File: config.mk
export PLATFORM = ihp-sg13g2
export DESIGN_NAME = store_align_buffer
export DESIGN_NICKNAME = d
export VERILOG_FILES = /design/src/rtl/mem_pkg.sv /design/src/rtl/store_fifo.sv /design/src/rtl/store_align_buffer.sv
export SDC_FILE = /design/constraint.sdc
export NUM_CORES = 1
export LEC_CHECK = 0
export BUFFER_PORTS_ARGS = -buffer_cell sg13g2_buf_2
export CORE_MARGIN = 35
export CORE_UTILIZATION = 49
export CTS_CLUSTER_DIAMETER = 100
export DETAILED_ROUTE_END_ITERATION = 6
export GPL_TIMING_DRIVEN = 0
export PLACE_DENSITY = 0.78
export SLEW_MARGIN = 25
export SYNTH_ARGS = -nofsm -noshare
export SYNTH_HDL_FRONTEND = slang
export SYNTH_SLANG_ARGS = --single-unit
File: constraint.sdc
create_clock -name clk -period 1 [get_ports clk]
set_input_delay 0.2 -clock clk [delete_from_list [all_inputs] [get_ports clk]]
set_output_delay 0.2 -clock clk [all_outputs]
set_load 0.005 [all_outputs]
File: src/rtl/mem_pkg.sv
// Shared types and helpers for the MEM-stage store path.
//
// Contents:
//   mem_size_e  - access size decoded from the pipeline byte/half flags
//   st_entry_t  - one queued store: word address, lane-replicated data, byte enables
//   BE_*        - byte-enable patterns for a lane-0 access of each size
//   lane_be     - byte enables for a size at a given byte offset
//   lane_wdata  - right-justified data replicated across all byte lanes
//   misaligned  - natural-alignment check (byte accesses are never misaligned)

package mem_pkg;

  // Widest byte address a store entry can carry; the top truncates to its ADDR_W.
  localparam int unsigned ST_ADDR_W = 32;

  typedef enum logic [1:0] {
    SZ_BYTE,
    SZ_HALF,
    SZ_WORD
  } mem_size_e;

  typedef struct packed {
    logic [ST_ADDR_W-1:0] addr;
    logic [31:0]          wdata;
    logic [3:0]           be;
  } st_entry_t;

  localparam logic [3:0] BE_BYTE = 4'b0001;
  localparam logic [3:0] BE_HALF = 4'b0011;
  localparam logic [3:0] BE_WORD = 4'hF;

  function automatic logic [3:0] lane_be(input mem_size_e size, input logic [1:0] a);
    logic [3:0] be;
    case (size)
      SZ_BYTE: be = BE_BYTE << a;
      SZ_HALF: be = BE_HALF << {a[1], 1'b0};
      default: be = BE_WORD;
    endcase
    return be;
  endfunction

  function automatic logic [31:0] lane_wdata(input mem_size_e size, input logic [31:0] d);
    logic [31:0] w;
    case (size)
      SZ_BYTE: w = {4{d[7:0]}};
      SZ_HALF: w = {2{d[15:0]}};
      default: w = d;
    endcase
    return w;
  endfunction

  function automatic logic misaligned(input mem_size_e size, input logic [1:0] a);
    logic m;
    case (size)
      SZ_HALF: m = a[0];
      SZ_WORD: m = (a != 2'b00);
      default: m = 1'b0;
    endcase
    return m;
  endfunction

endpackage

File: src/rtl/store_fifo.sv
// Generic in-order synchronous FIFO of st_entry_t.
//
// Parameters:
//   DEPTH  number of entries (power of 2, >= 2) so pointers wrap naturally
//
// Ports:
//   clk       rising-edge clock
//   rst_n     synchronous active-low reset; clears pointers and count
//   push      write wr_entry at the tail (ignored when full)
//   wr_entry  entry to write
//   pop       retire the head entry (ignored when empty)
//   full      count == DEPTH
//   empty     count == 0
//   head      entry at the read pointer (undefined content when empty)

module store_fifo
  import mem_pkg::*;
#(
  parameter int unsigned DEPTH = 2
) (
  input  logic      clk,
  input  logic      rst_n,
  input  logic      push,
  input  st_entry_t wr_entry,
  input  logic      pop,
  output logic      full,
  output logic      empty,
  output st_entry_t head
);

  localparam int unsigned PTR_W = $clog2(DEPTH);
  localparam int unsigned CNT_W = $clog2(DEPTH + 1);

  st_entry_t        mem_q [DEPTH];
  logic [PTR_W-1:0] wr_ptr_q, wr_ptr_d;
  logic [PTR_W-1:0] rd_ptr_q, rd_ptr_d;
  logic [CNT_W-1:0] count_q, count_d;
  logic             do_push;
  logic             do_pop;

  assign full    = (count_q == CNT_W'(DEPTH));
  assign empty   = (count_q == '0);
  assign do_push = push && !full;
  assign do_pop  = pop && !empty;
  assign head    = mem_q[rd_ptr_q];

  always_comb begin
    wr_ptr_d = wr_ptr_q;
    rd_ptr_d = rd_ptr_q;
    count_d  = count_q;
    if (do_push) begin
      wr_ptr_d = wr_ptr_q + PTR_W'(1);
    end
    if (do_pop) begin
      rd_ptr_d = rd_ptr_q + PTR_W'(1);
    end
    case ({do_push, do_pop})
      2'b10:   count_d = count_q + CNT_W'(1);
      2'b01:   count_d = count_q - CNT_W'(1);
      default: count_d = count_q;
    endcase
  end

  always_ff @(posedge clk) begin
    if (!rst_n) begin
      wr_ptr_q <= '0;
      rd_ptr_q <= '0;
      count_q  <= '0;
    end else begin
      wr_ptr_q <= wr_ptr_d;
      rd_ptr_q <= rd_ptr_d;
      count_q  <= count_d;
    end
  end

  // Payload storage needs no reset: it is only observed through a valid count.
  always_ff @(posedge clk) begin
    if (do_push) begin
      mem_q[wr_ptr_q] <= wr_entry;
    end
  end

endmodule

File: src/rtl/store_align_buffer.sv
// MEM-stage store path: lane replication, byte-enable generation, an in-order
// store buffer and a req/gnt issue port toward data memory.
//
// Optional feature macro: STORE_MISALIGN_TRAP_EN
//   defined   - misaligned half/word stores are accepted but dropped, and raise a
//               one-cycle misalign_exc pulse with the address latched in exc_addr
//   undefined - no alignment check; word ignores a[1:0], half ignores a[0];
//               misalign_exc and exc_addr are tied to 0
//
// Parameters:
//   DEPTH   buffer entries (power of 2, >= 2)
//   ADDR_W  byte-address width (<= 32)
//
// Ports:
//   clk, rst_n          clock, synchronous active-low reset
//   st_valid/st_ready   store request handshake (st_ready = !full, from state)
//   st_byte, st_half    size select; byte wins, neither means word
//   st_addr, st_data    byte address, right-justified data
//   mem_req/mem_gnt     head-entry issue handshake
//   mem_addr            word-aligned address of the head entry
//   mem_wdata, mem_be   lane-replicated data, byte enables (0 when idle)
//   busy                buffer non-empty
//   misalign_exc        misaligned store trap pulse
//   exc_addr            faulting address, held until the next trap

module store_align_buffer
  import mem_pkg::*;
#(
  parameter int unsigned DEPTH  = 2,
  parameter int unsigned ADDR_W = 32
) (
  input  logic              clk,
  input  logic              rst_n,
  input  logic              st_valid,
  output logic              st_ready,
  input  logic              st_byte,
  input  logic              st_half,
  input  logic [ADDR_W-1:0] st_addr,
  input  logic [31:0]       st_data,
  output logic              mem_req,
  input  logic              mem_gnt,
  output logic [ADDR_W-1:0] mem_addr,
  output logic [31:0]       mem_wdata,
  output logic [3:0]        mem_be,
  output logic              busy,
  output logic              misalign_exc,
  output logic [ADDR_W-1:0] exc_addr
);

  mem_size_e size;
  st_entry_t wr_entry;
  st_entry_t head;
  logic      accept;
  logic      push;
  logic      pop;
  logic      full;
  logic      empty;

  always_comb begin
    if (st_byte) begin
      size = SZ_BYTE;
    end else if (st_half) begin
      size = SZ_HALF;
    end else begin
      size = SZ_WORD;
    end
  end

  always_comb begin
    wr_entry       = '0;
    wr_entry.addr  = ST_ADDR_W'({st_addr[ADDR_W-1:2], 2'b00});
    wr_entry.wdata = lane_wdata(size, st_data);
    wr_entry.be    = lane_be(size, st_addr[1:0]);
  end

  // st_ready comes straight from the registered count, so a pop in the same
  // cycle never frees a slot early: there is no full-bypass path.
  assign st_ready = !full;
  assign accept   = st_valid && st_ready;
  assign pop      = mem_req && mem_gnt;

`ifdef STORE_MISALIGN_TRAP_EN
  logic              trap;
  logic              exc_q;
  logic [ADDR_W-1:0] exc_addr_q;

  // A trapping store still consumes the handshake so the producer moves on.
  assign trap = accept && misaligned(size, st_addr[1:0]);
  assign push = accept && !trap;

  always_ff @(posedge clk) begin
    if (!rst_n) begin
      exc_q      <= 1'b0;
      exc_addr_q <= '0;
    end else begin
      exc_q <= trap;
      if (trap) begin
        exc_addr_q <= st_addr;
      end
    end
  end

  assign misalign_exc = exc_q;
  assign exc_addr     = exc_addr_q;
`else
  assign push         = accept;
  assign misalign_exc = 1'b0;
  assign exc_addr     = '0;
`endif

  store_fifo #(
    .DEPTH(DEPTH)
  ) u_store_fifo (
    .clk     (clk),
    .rst_n   (rst_n),
    .push    (push),
    .wr_entry(wr_entry),
    .pop     (pop),
    .full    (full),
    .empty   (empty),
    .head    (head)
  );

  // Everything toward memory comes from FIFO state only, so st_* never reaches
  // mem_* combinationally and the head stays stable until granted.
  assign mem_req   = !empty;
  assign busy      = !empty;
  assign mem_addr  = head.addr[ADDR_W-1:0];
  assign mem_wdata = head.wdata;
  assign mem_be    = empty ? 4'h0 : head.be;

endmodule

* Word-level counts from Yosys, hierarchy flattened *
Memory sizes are Yosys's and may differ from the RTL's. A register that Yosys moved wholly into a read port is not among the register bits.
Cells that the tools add are included.

operators by class
  equality and inequality tests = 4
  muxes and demuxes = 10
  add/subtract/negate cells = 4
  reductions and logical operators = 9
  shift operators = 2

operators with widths
  operator                                             number
  one-hot mux 32 bit (2 select lines)                  1
  one-hot mux 4 bit (2 select lines)                   1
  equality test 2 x 1 -> 1 bit, second input constant  2
  equality test 2 bit, second input constant           2
  logical AND 1 bit                                    4
  zero test 2 bit                                      2
  2-to-1 mux 1 bit                                     4
  2-to-1 mux 2 bit                                     2
  2-to-1 mux 4 bit                                     1
  one-hot mux 2 bit (2 select lines)                   1
  left shift 1 x 2 -> 4 bit, first input constant      1
  left shift 2 x 2 -> 4 bit, first input constant      1
  adder 1 bit, second input constant                   2
  adder 2 x 1 -> 2 bit, second input constant          1
  zero test 1 bit                                      2
  nonzero test 2 bit                                   1
  subtractor 2 x 1 -> 2 bit, second input constant     1

storage, ports and cells
  word-level logic and storage cells = 33
  input port bits = 70
  RAM bits = 132
  flip-flop bits (word level) = 4
  memories kept = 1

memories
  memory              words  width  read ports  clocked after Yosys merged registers in  wr ports  RTL line          text
  u_store_fifo.mem_q  2      66     1           1                                        1         store_fifo.sv:34  st_entry_t mem_q [DEPTH];

* Depth between registers and ports, before layout *
Gate-level depths: netlist of run 1.

  depth in word-level cells = 6
  mapped depth = 8
  gate-level depth less buffers = 4

* Hierarchy *
A second synthesis of run 1 with hierarchy kept.

second synthesis, totals
  cells, all modules = 486
  area total of the unflattened synthesis = 12539.2 sq um

by module, submodules not included
  module              area an instance (sq um)  sequential area each (sq um)  times used  cells an instance
  store_fifo          11503.3                   6907.4                        1           398
  store_align_buffer  1035.9                    0.0                           1           88

* Least setup slack after synthesis of run 1 *
Ideal clock, no wire load.

  path kind = flip-flop to flip-flop
  start = reg u_store_fifo.count_q[1]
  end = mem u_store_fifo.mem_q[1][28] (netlist name)
  stages on the path, launching flop included = 8
  library setup time = 0.118 ns
  setup slack = 0.008 ns
  arrival time = 0.874 ns
  required time = 0.882 ns
  cells stage by stage = dfrbpq_1 -> nor2b_2 -> inv_4 -> and3_2 -> buf_8 -> buf_16 -> buf_16 -> mux2_1

on the way
  cells in the longest elaborated chain, start to end = 6

RTL lines
  element                                     RTL line                  text
  start: declaration                          store_fifo.sv:37          logic [CNT_W-1:0] count_q, count_d;
  start signal: assignment                    store_fifo.sv:72          count_q <= count_d;
  equality test 2 bit (*)                     store_fifo.sv:41          assign full = (count_q == CNT_W'(DEPTH));
  zero test 1 bit (*)                         store_align_buffer.sv:78  assign st_ready = !full;
  net st_ready                                store_align_buffer.sv:35  output logic st_ready,
  logical AND 1 bit                           store_align_buffer.sv:79  assign accept = st_valid && st_ready;
  logical AND 1 bit (*)                       store_fifo.sv:43          assign do_push = push && !full;
  2-to-1 mux 1 bit (*)                        store_fifo.sv:78          if (do_push) begin
  2-to-1 mux 1 bit (not written as such) (*)  store_fifo.sv:79          mem_q[wr_ptr_q] <= wr_entry;
  end: declaration                            store_fifo.sv:34

Mark *: on every way through the listed nets, which the timed path passes. The rest lies on a longest branch.

==> metrics.cfg, run 1 <==
[status]
status=finished, violations left
violations=fanout limit, setup timing

[grt]
grt_pass1_vias=5206
antenna_found_initial=0
grt_usage_pct=7.77
grt_start_max_net_pins=17
grt_pass1_wl_um=43500
overflow=0

[floorplanning]
ios=174
dieArea_um2=51600
initial_core_util_pct=51.0
n_tap_cell=0
fp.coreArea_um2=23700
num_rows=40
fp.dieH_um=227
die_x_um=227

[route]
dr.first_iter.drc_count=174
routed_wl_um=30800
drc=0
ant_nets=0
vias=4690
wl_per_cell_um=34.5
vias_per_cell=5.24
dr.pass1.iters=4

[power]
seq_power_share_pct=48.7
p_int_w=0.0156
switching_share_pct=18.5
p_switching_w=0.00354
combPwrFrac_pct=15.8
total_power_w=0.0191
peakVddDrop_v=0.00816
leakage_nw=567
p_per_area_nw_per_um2=1070
p_clk_share_pct=35.5

[synth]
yosysSeqAreaShare_pct=55.5
synth.top_cell.area_share_pct=55.5
synth_common_cells=mux2_1 (227), dfrbpq_1 (137), buf_1 (47)
syn_area_um2=12100
synth_ff_type=dfrbpq_1
ys_types=25
syn_area_per_cell_um2=25.3
ys_warn_count=1
yosys.area.top_type=dfrbpq_1
synth_cells=479
synth_seq_cells=137
yosys.cell_count.top_type=mux2_1
synthTopCellsByArea=dfrbpq_1 (55%), mux2_1 (34%), buf_1 (2.8%), buf_16 (1.9%), buf_8 (1.6%)

[clock_network]
cts_tree=done
clock_sinks=137
cts_buffers=49
clock_latency_ns=0.37
cts_hold_buf=0
cts_max_level=5
clkSlewWorstSetupHoldPaths_ns=0.03
clk_path_buf_depth=3
cts_root_buffer=buf_8

[finish]
syn_to_final_growth_pct=48.3
postLayoutCellArea_um2=17900
drive_above_1_share_pct=29.5
antennaDiodeCount=0
layout.nets=958

[worst_setup_path]
crit_type=reg -> out
start_kind=flip-flop
crit_fanout=7
worstPathRequired_ns=0.80
crit_path_end_kind=output pin
crit_arrival_ns=1.07

[placement]
numPortBuffers=137
placed_area_um2=14700
gp_congestion=0.544
hpwl_um=23300

[sta]
min_period_ns=1.27
setup_ws_ns=-0.274
tightest_slew_ns=0.298
drv_fanout=1
timing_hold_violations_final=0
max_slew_margin_pct=88.1
fin_crit_sh_pct=127
setup_viol=196
rsz0062_at_grt=true
skew_ns=0.00748
slew_violations=0
fmax_mhz=785

[flow_run]
cap_violations=0

[hold_path]
hold_class=in -> reg

[per-layer routing]
layer	track usage [%]	routed length, um	part of all wire, %
Metal3	12.2	13100	42
Metal2	19.5	17200	56
Metal4	0.0916	534	1.7
Metal5	0	0	0
[cells by family (layout without fill, tap and decap cells)]
group           after synthesis  in the layout  share of synthesized area, %
compound gates               15             15                          1.15
mux                         227            227                          34.0
flops                       137            137                          55.5
other cells                   2            172                         0.120
simple gates                 28             28                          2.13
buf+inv                      69            315                          6.94
xor+xnor                      1              1                         0.120
[final cells by class]
| type | count | area (um2) |
|---|---|---|
| Buffer | 63 | 1000 |
| Clock buffer | 49 | 1500 |
| Clock inverter | 9 | 49.0 |
| Fill cell | 878 | 5800 |
| Inverter | 4 | 29.0 |
| Multi-Input combinational cell | 271 | 4540 |
| Sequential cell | 137 | 6720 |
| Tie cell | 172 | 1250 |
| Timing Repair Buffer | 190 | 2840 |
[worst max-delay path: stages (launching register included)]
cell and delay [ns]:
dfrbpq_2 0.20, buf_16 0.09, buf_8 0.08, buf_2 0.10
mux2_1 0.17, buf_2 0.08
[worst paths after layout]
check	slack, ns	startpoint	end	cells after the start
worst max-delay path	-0.27	flip-flop	mem_wdata[23]	5
worst min-delay path	0.03	st_addr[5]	u_store_fifo.mem_q[0][39]	2
worst max register to register	-0.18	u_store_fifo.count_q[0]	u_store_fifo.mem_q[1][60]	10
worst min register to register	0.32	u_store_fifo.mem_q[0][37]	u_store_fifo.mem_q[0][37]	1
[what timing repair did]
action	in CTS	in global routing
pin swaps	7	2
setup buffers	25	5
gates resized for setup	140	7
endpoints found under the setup margin	191	201
[through the flow]
| stage | util [%] | hold slack (ns) | instances | TNS (ns) | setup slack (ns) |
|---|---|---|---|---|---|
| 3_3_place_gp | 61.4 | 0.308 | 786 | -17.28 | -0.242 |
| 5_1_grt | 75.6 | 0.00528 | 895 | -41.78 | -0.335 |
| 4_1_cts | 75.0 | 0.00819 | 891 | -36.12 | -0.366 |
| 6_report | 75.6 | 0.0342 | 895 | -31.05 | -0.274 |
| 3_5_place_dp | 62.1 | 0.309 | 810 | -73.78 | -0.755 |
| 2_1_floorplan | - | 0.299 | 649 | 0 | 0.00820 |
[sequential cells by signal, indices dropped and copies added (netlist names), named ones only]
name                   count
u_store_fifo.wr_ptr_q      1
u_store_fifo.count_q       2
u_store_fifo.rd_ptr_q      1
u_store_fifo.mem_q       132
[power groups by stage]
stage               Combinational (W)  Clock [W]  Sequential [W]
floorplan                     0.00159          0         0.00918
global placement              0.00240          0         0.00927
detailed placement            0.00249          0         0.00935
CTS                           0.00295    0.00682         0.00931
global route                  0.00325    0.00711         0.00941
finish                        0.00302    0.00678         0.00932
[cell usage in the layout (no fill, tap or decap), types with 4 or more instances in the layout]
master,synthesis,layout
dfrbpq_1,137,135
buf_8,8,60
buf_1,47,48
nand2b_1,8,8
o21ai_1,6,6
nand2_1,5,4
mux2_1,227,227
buf_2,3,142
buf_16,5,50
a21oi_1,8,7
nor2_1,5,4
inv_1,3,11
tiehi,1,137
tielo,1,35
Note: power is estimated with default switching activity, not from simulation.
==> inputs of run 2 (changes only) <==
SETUP_SLACK_MARGIN = 0.2   (was default)
==> metrics.cfg, run 2 (synthesized netlist as in run 1, its figures left out) <==
[status]
status=finished, violations left
violations=fanout limit, setup timing

[finish]
register_area_um2=6710  ; about the same
nFillCells=878  ; unchanged
reg.largest.list=u_store_fifo.mem_q: 132 flops, u_store_fifo.count_q: 2 flops
drive_above_1_share_pct=29.5  ; about the same
final_cell_mix=mux2_1 (227), buf_2 (141), tiehi (137)
postLayoutCellArea_um2=18100  ; +0.67%
largest_reg_flops=132  ; unchanged
layout_commonest_cell=mux2_1
regMostFlops=u_store_fifo.mem_q
utilization_pct=76.1  ; +0.50 points
antennaDiodeCount=0  ; unchanged
syn_to_final_growth_pct=49.2
layout.nets=955  ; -0.31%
multi_input_area_um2=4550  ; +0.16%

[sta]
max_slew_margin_pct=88.1  ; about the same
fmax_mhz=772  ; -1.7%
setup_ws_ns=-0.296  ; -0.0214 ns
tightest_slew_ns=0.297  ; -0.000876 ns
setup_viol=197  ; +0.51%
drv_fanout=1  ; unchanged
min_period_ns=1.30  ; +0.0214 ns
slew_violations=0  ; unchanged
skew_ns=0.00418  ; -0.00330 ns
fin_crit_sh_pct=130  ; +2.1 points
rsz0062_at_grt=true
timing_hold_violations_final=0  ; unchanged

[worst_setup_path]
crit_arrival_ns=1.10  ; +0.03 ns
worstPathRequired_ns=0.80  ; about the same
crit_buf_inv=4  ; unchanged
path_cells=buf_8 -> buf_8 -> buf_16 -> mux2_1 -> buf_2
start_kind=flip-flop
crit_fanout=8  ; +1
path_depth=5  ; unchanged
ff2ff_path_depth=10  ; unchanged
crit_type=reg -> out
cpPeakStageDelay_ns=0.18  ; -0.02 ns
crit_path_end_kind=output pin
crit_top_cell=buf_8
cp_top_family=buffers and inverters
slowest_stage=dfrbpq_1

[route]
vias=4560  ; -2.8%
drc=0  ; unchanged
vias_per_cell=5.11  ; -2.4%
dr.pass1.iters=4  ; unchanged
dr.first_iter.drc_count=205  ; +18%
ant_nets=0  ; unchanged
wl_metal4_um=233  ; -56%
dr_wl_metal3_um=12400  ; -5.4%
routed_wl_um=29600  ; -4.1%
wl_per_cell_um=33.2  ; -3.8%
wl_metal2_um=17000  ; -1.5%

[power]
switching_share_pct=18.3  ; -0.26 points
seq_power_share_pct=48.6  ; about the same
peakVddDrop_v=0.00757  ; -7.2%
combPwrFrac_pct=16.0  ; +0.2 points
p_switching_w=0.00349  ; -1.5%
p_clk_share_pct=35.4  ; about the same
leakage_nw=560  ; -1.2%
p_int_w=0.0156  ; +0.23%
p_per_area_nw_per_um2=1060  ; -0.76%

[clock_network]
cts_max_level=5  ; unchanged
clock_latency_ns=0.37  ; about the same
cts_buffers=49  ; unchanged
clk_path_buf_depth=3  ; unchanged
cts_root_buffer=buf_8
clkSlewWorstSetupHoldPaths_ns=0.03  ; about the same
cts_tree=done
clock_sinks=137  ; unchanged

[floorplanning]
num_rows=40  ; unchanged
ios=174  ; unchanged
n_tap_cell=0  ; unchanged
die_x_um=227  ; unchanged
fp.coreArea_um2=23700  ; unchanged
initial_core_util_pct=51.0  ; unchanged
dieArea_um2=51600  ; unchanged
fp.dieH_um=227  ; unchanged

[placement]
hpwl_um=23000  ; -1.6%
placed_area_um2=14900  ; +1.3%
numPortBuffers=137  ; unchanged
gp_congestion=0.544  ; about the same

[flow_run]
cap_violations=0  ; unchanged

[grt]
antenna_found_initial=0  ; unchanged
grt_usage_pct=7.61  ; -0.17 points
grt_pass1_wl_um=42400  ; -2.7%
grt_pass1_vias=5173  ; -0.63%
grt_start_max_net_pins=17  ; unchanged
overflow=0  ; unchanged

[hold_path]
whs_path_depth=2  ; unchanged
hold_class=in -> reg

## run 2: changes by cell type in the layout (fill, tap and decap cells not counted), sizes merged
cell and change:
buf -3
## run 2: per-stage QoR
stage | instances | setup TNS [ns] | setup WS [ns] | total power [W] | hold slack, ns
floorplan | 649 | 0 | 0.0346 | 0.0108 | 0.299
CTS | 892 | -33.43 | -0.316 | 0.0191 | 0.00396
finish | 892 | -33.26 | -0.296 | 0.0191 | 0.0282
global placement | 786 | -6.13 | -0.109 | 0.0117 | 0.308
global route | 892 | -46.79 | -0.366 | 0.0198 | 0.000800
detailed placement | 810 | -73.72 | -0.906 | 0.0119 | 0.310
## run 2: layout make-up
class / count / area share [%]
inverters: 4 / 0.191
plain buffers: 65 / 6.45
repair buffers: 185 / 15.4
multi-input cells: 271 / 25.2
clock inverters: 9 / 0.271
clock buffers: 49 / 8.33
tie cells: 172 / 6.91
flip-flops and latches: 137 / 37.2
## run 2: metal layers
layer	vias to the layer above	share of wire (%)	track usage, %
Metal1	2424	-	-
Metal2	2099	57	19.3
Metal3	37	42	11.8
Metal4	0	0.79	0
Metal5	-	0	0
## run 2: path summary, 6_finish.rpt
check | from | end | slack, ns
setup / recovery | flip-flop | mem_wdata[13] | -0.30
hold / removal | st_addr[17] | u_store_fifo.mem_q[0][51] | 0.03
setup reg to reg | u_store_fifo.count_q[0] | u_store_fifo.mem_q[0][30] | -0.24
hold reg to reg | u_store_fifo.mem_q[1][40] | u_store_fifo.mem_q[1][40] | 0.31
## run 2: power by group through the flow
stage                     logic [W]  clock network (W)  registers, W
after detailed placement    0.00257                  0       0.00933
after global placement      0.00247                  0       0.00926
final                       0.00305            0.00677       0.00928
after floorplan             0.00166                  0       0.00918
after global routing        0.00329            0.00713       0.00936
after CTS                   0.00303            0.00683       0.00928
## run 2: what timing repair did
action	in CTS	in global routing
pin swaps	2	9
setup buffers	24	0
setup endpoints to repair	201	205
endpoints found under the hold margin	0	0
gates resized for setup	122	7
hold buffers	0	0
==> inputs of run 3 (changes only) <==
BUFFER_PORTS_ARGS = default   (was -buffer_cell sg13g2_buf_2)
CORE_UTILIZATION = 55   (was 49)
DONT_BUFFER_PORTS = 1   (was default)
PLACE_DENSITY = 0.77   (was 0.78)
==> metrics.cfg, run 3 (synthesized netlist as in run 1, its figures left out) <==
[status]
status=finished, violations left
violations=fanout limit, setup timing

[worst_setup_path]
crit_path_end_kind=output pin
worstPathRequired_ns=0.80  ; about the same
cpPeakStageDelay_ns=0.20  ; +0.02 ns
crit_buf_inv=3  ; -1
crit_type=reg -> out
cp_top_family=buffers and inverters
path_cells=buf_16 -> buf_16 -> buf_16 -> mux2_2
crit_arrival_ns=1.03  ; -0.07 ns
crit_top_cell=buf_16
crit_fanout=8  ; unchanged
start_kind=flip-flop
slowest_stage=dfrbpq_2

[clock_network]
cts_tree=done
clkSlewWorstSetupHoldPaths_ns=0.02  ; about the same
cts_buffers=49  ; unchanged
clock_latency_ns=0.37  ; about the same
cts_max_level=5  ; unchanged
cts_root_buffer=buf_8
clock_sinks=137  ; unchanged
clk_path_buf_depth=3  ; unchanged

[sta]
skew_ns=0.00828  ; +0.00410 ns
drv_fanout=1  ; unchanged
hold_slack_ns=0.0443  ; +0.0161 ns
max_slew_margin_pct=88.4  ; +0.24 points
setup_viol=197  ; unchanged
min_period_ns=1.23  ; -0.0629 ns
rsz0062_at_grt=true
tightest_slew_ns=0.291  ; -0.00608 ns
fin_tns_setup_ns=-29.02  ; +4.24 ns
fmax_mhz=811  ; +5.1%
setup_ws_ns=-0.233  ; +0.0629 ns
slew_violations=0  ; unchanged
timing_hold_violations_final=0  ; unchanged
fin_crit_sh_pct=123  ; -6.3 points

[power]
leakage_nw=435  ; -22%
total_power_w=0.0192  ; +0.27%
p_per_area_nw_per_um2=1050  ; -0.58%
peakVddDrop_v=0.0242  ; +220%

[placement]
place_ws_ns=-0.904  ; +0.00192 ns
dp_cells=673  ; -17%
gp_congestion=0.540  ; -0.75%
numPortBuffers=0  ; -100%
hpwl_um=22000  ; -4.2%

[floorplanning]
num_rows=38  ; -5.0%
fp.dieH_um=218  ; -3.9%
fp.coreArea_um2=21200  ; -11%
die_x_um=218  ; -3.9%
ios=174  ; unchanged
initial_core_util_pct=57.0  ; +6.0 points
dieArea_um2=47700  ; -7.6%
n_tap_cell=0  ; unchanged

[grt]
metal3_usage_pct=12.7  ; +0.83 points
overflow=0  ; unchanged
grt_start_max_net_pins=17  ; unchanged
grt.busiest_layer=Metal2
use_metal4_pct=0.511  ; +0.51 points
antenna_found_initial=0  ; unchanged
grt_pass1_vias=4909  ; -5.1%
grt_use_metal2_pct=20.9  ; +1.6 points
grt_usage_pct=8.31  ; +0.70 points
grt_pass1_wl_um=42400  ; about the same

[route]
dr.pass1.iters=4  ; unchanged
dr.first_iter.drc_count=211  ; +2.9%
vias=4610  ; +1.1%
wl_per_cell_um=39.5  ; +19%
routed_wl_um=32000  ; +8.2%
drc=0  ; unchanged
ant_nets=0  ; unchanged
vias_per_cell=5.69  ; +11%

[finish]
drive_above_1_share_pct=20.5  ; -9.0 points
layout_commonest_cell=mux2_1
syn_to_final_growth_pct=50.5
register_area_um2=6720  ; about the same
largest_reg_flops=132  ; unchanged
nFillCells=550  ; -37%
multi_input_area_um2=4600  ; +1.1%
stdcell_count=810  ; -9.2%
final_cell_mix=mux2_1 (208), tiehi (137), dfrbpq_1 (134)
antennaDiodeCount=0  ; unchanged
layout.nets=873  ; -8.6%
reg.largest.list=u_store_fifo.mem_q: 132 flops, u_store_fifo.count_q: 2 flops
regMostFlops=u_store_fifo.mem_q

[hold_path]
hold_class=in -> reg

[flow_run]
cap_violations=0  ; unchanged

[run 3: worst register-to-register path, stage delays in order (launching register included)]
cell and delay, ns:
dfrbpq_2 0.20, nor2b_2 0.17, inv_4 0.06, and3_2 0.11
buf_8 0.09, buf_16 0.08, buf_16 0.07, buf_16 0.07
buf_16 0.08, mux2_1 0.14
[run 3: metrics by stage]
stage | util, % | cell area, um2
after detailed placement | 64.5 | 13700
after CTS | 81.9 | 17400
after floorplan | - | 13500
final | 85.7 | 18200
after global routing | 85.7 | 18200
after global placement | 63.7 | 13500
[run 3: power breakdown]
part / total [W] / switching, W / internal (W)
Sequential: 0.00933 / 0.000444 / 0.00888
Combinational: 0.00299 / 0.00106 / 0.00193
Clock: 0.00683 / 0.00207 / 0.00476
Total: 0.0192 / 0.00358 / 0.0156
[run 3: final timing paths]
check / start / to / slack [ns] / cells after the start
max: flip-flop / mem_wdata[12] / -0.23 / 4
min: st_valid / u_store_fifo.wr_ptr_q / 0.04 / 3
max reg2reg: u_store_fifo.count_q[1] / u_store_fifo.mem_q[1][41] / -0.19 / 9
min reg2reg: u_store_fifo.mem_q[0][3] / u_store_fifo.mem_q[0][3] / 0.31 / 1
[run 3: cell type report]
| class | count | share of cell area (%) |
|---|---|---|
| inverter | 4 | 0.189 |
| buffer | 65 | 7.24 |
| sequential | 137 | 36.9 |
| multi-input combinational | 271 | 25.3 |
| clock buffer | 49 | 8.26 |
| tie | 172 | 6.86 |
| clock inverter | 9 | 0.269 |
| timing repair buffer | 103 | 15.0 |
[run 3: layer usage]
layer	wire, um	vias up
Metal4	908	0
Metal3	13200	108
Metal1	-	2264
Metal2	17900	2238
Metal5	0	-
[run 3: what timing repair did]
action,in CTS,in global routing
resized for setup,134,56
setup buffers,21,18
hold buffers,40,0
pin swaps,6,7
setup endpoints to repair,201,205
endpoints found under the hold margin,80,0
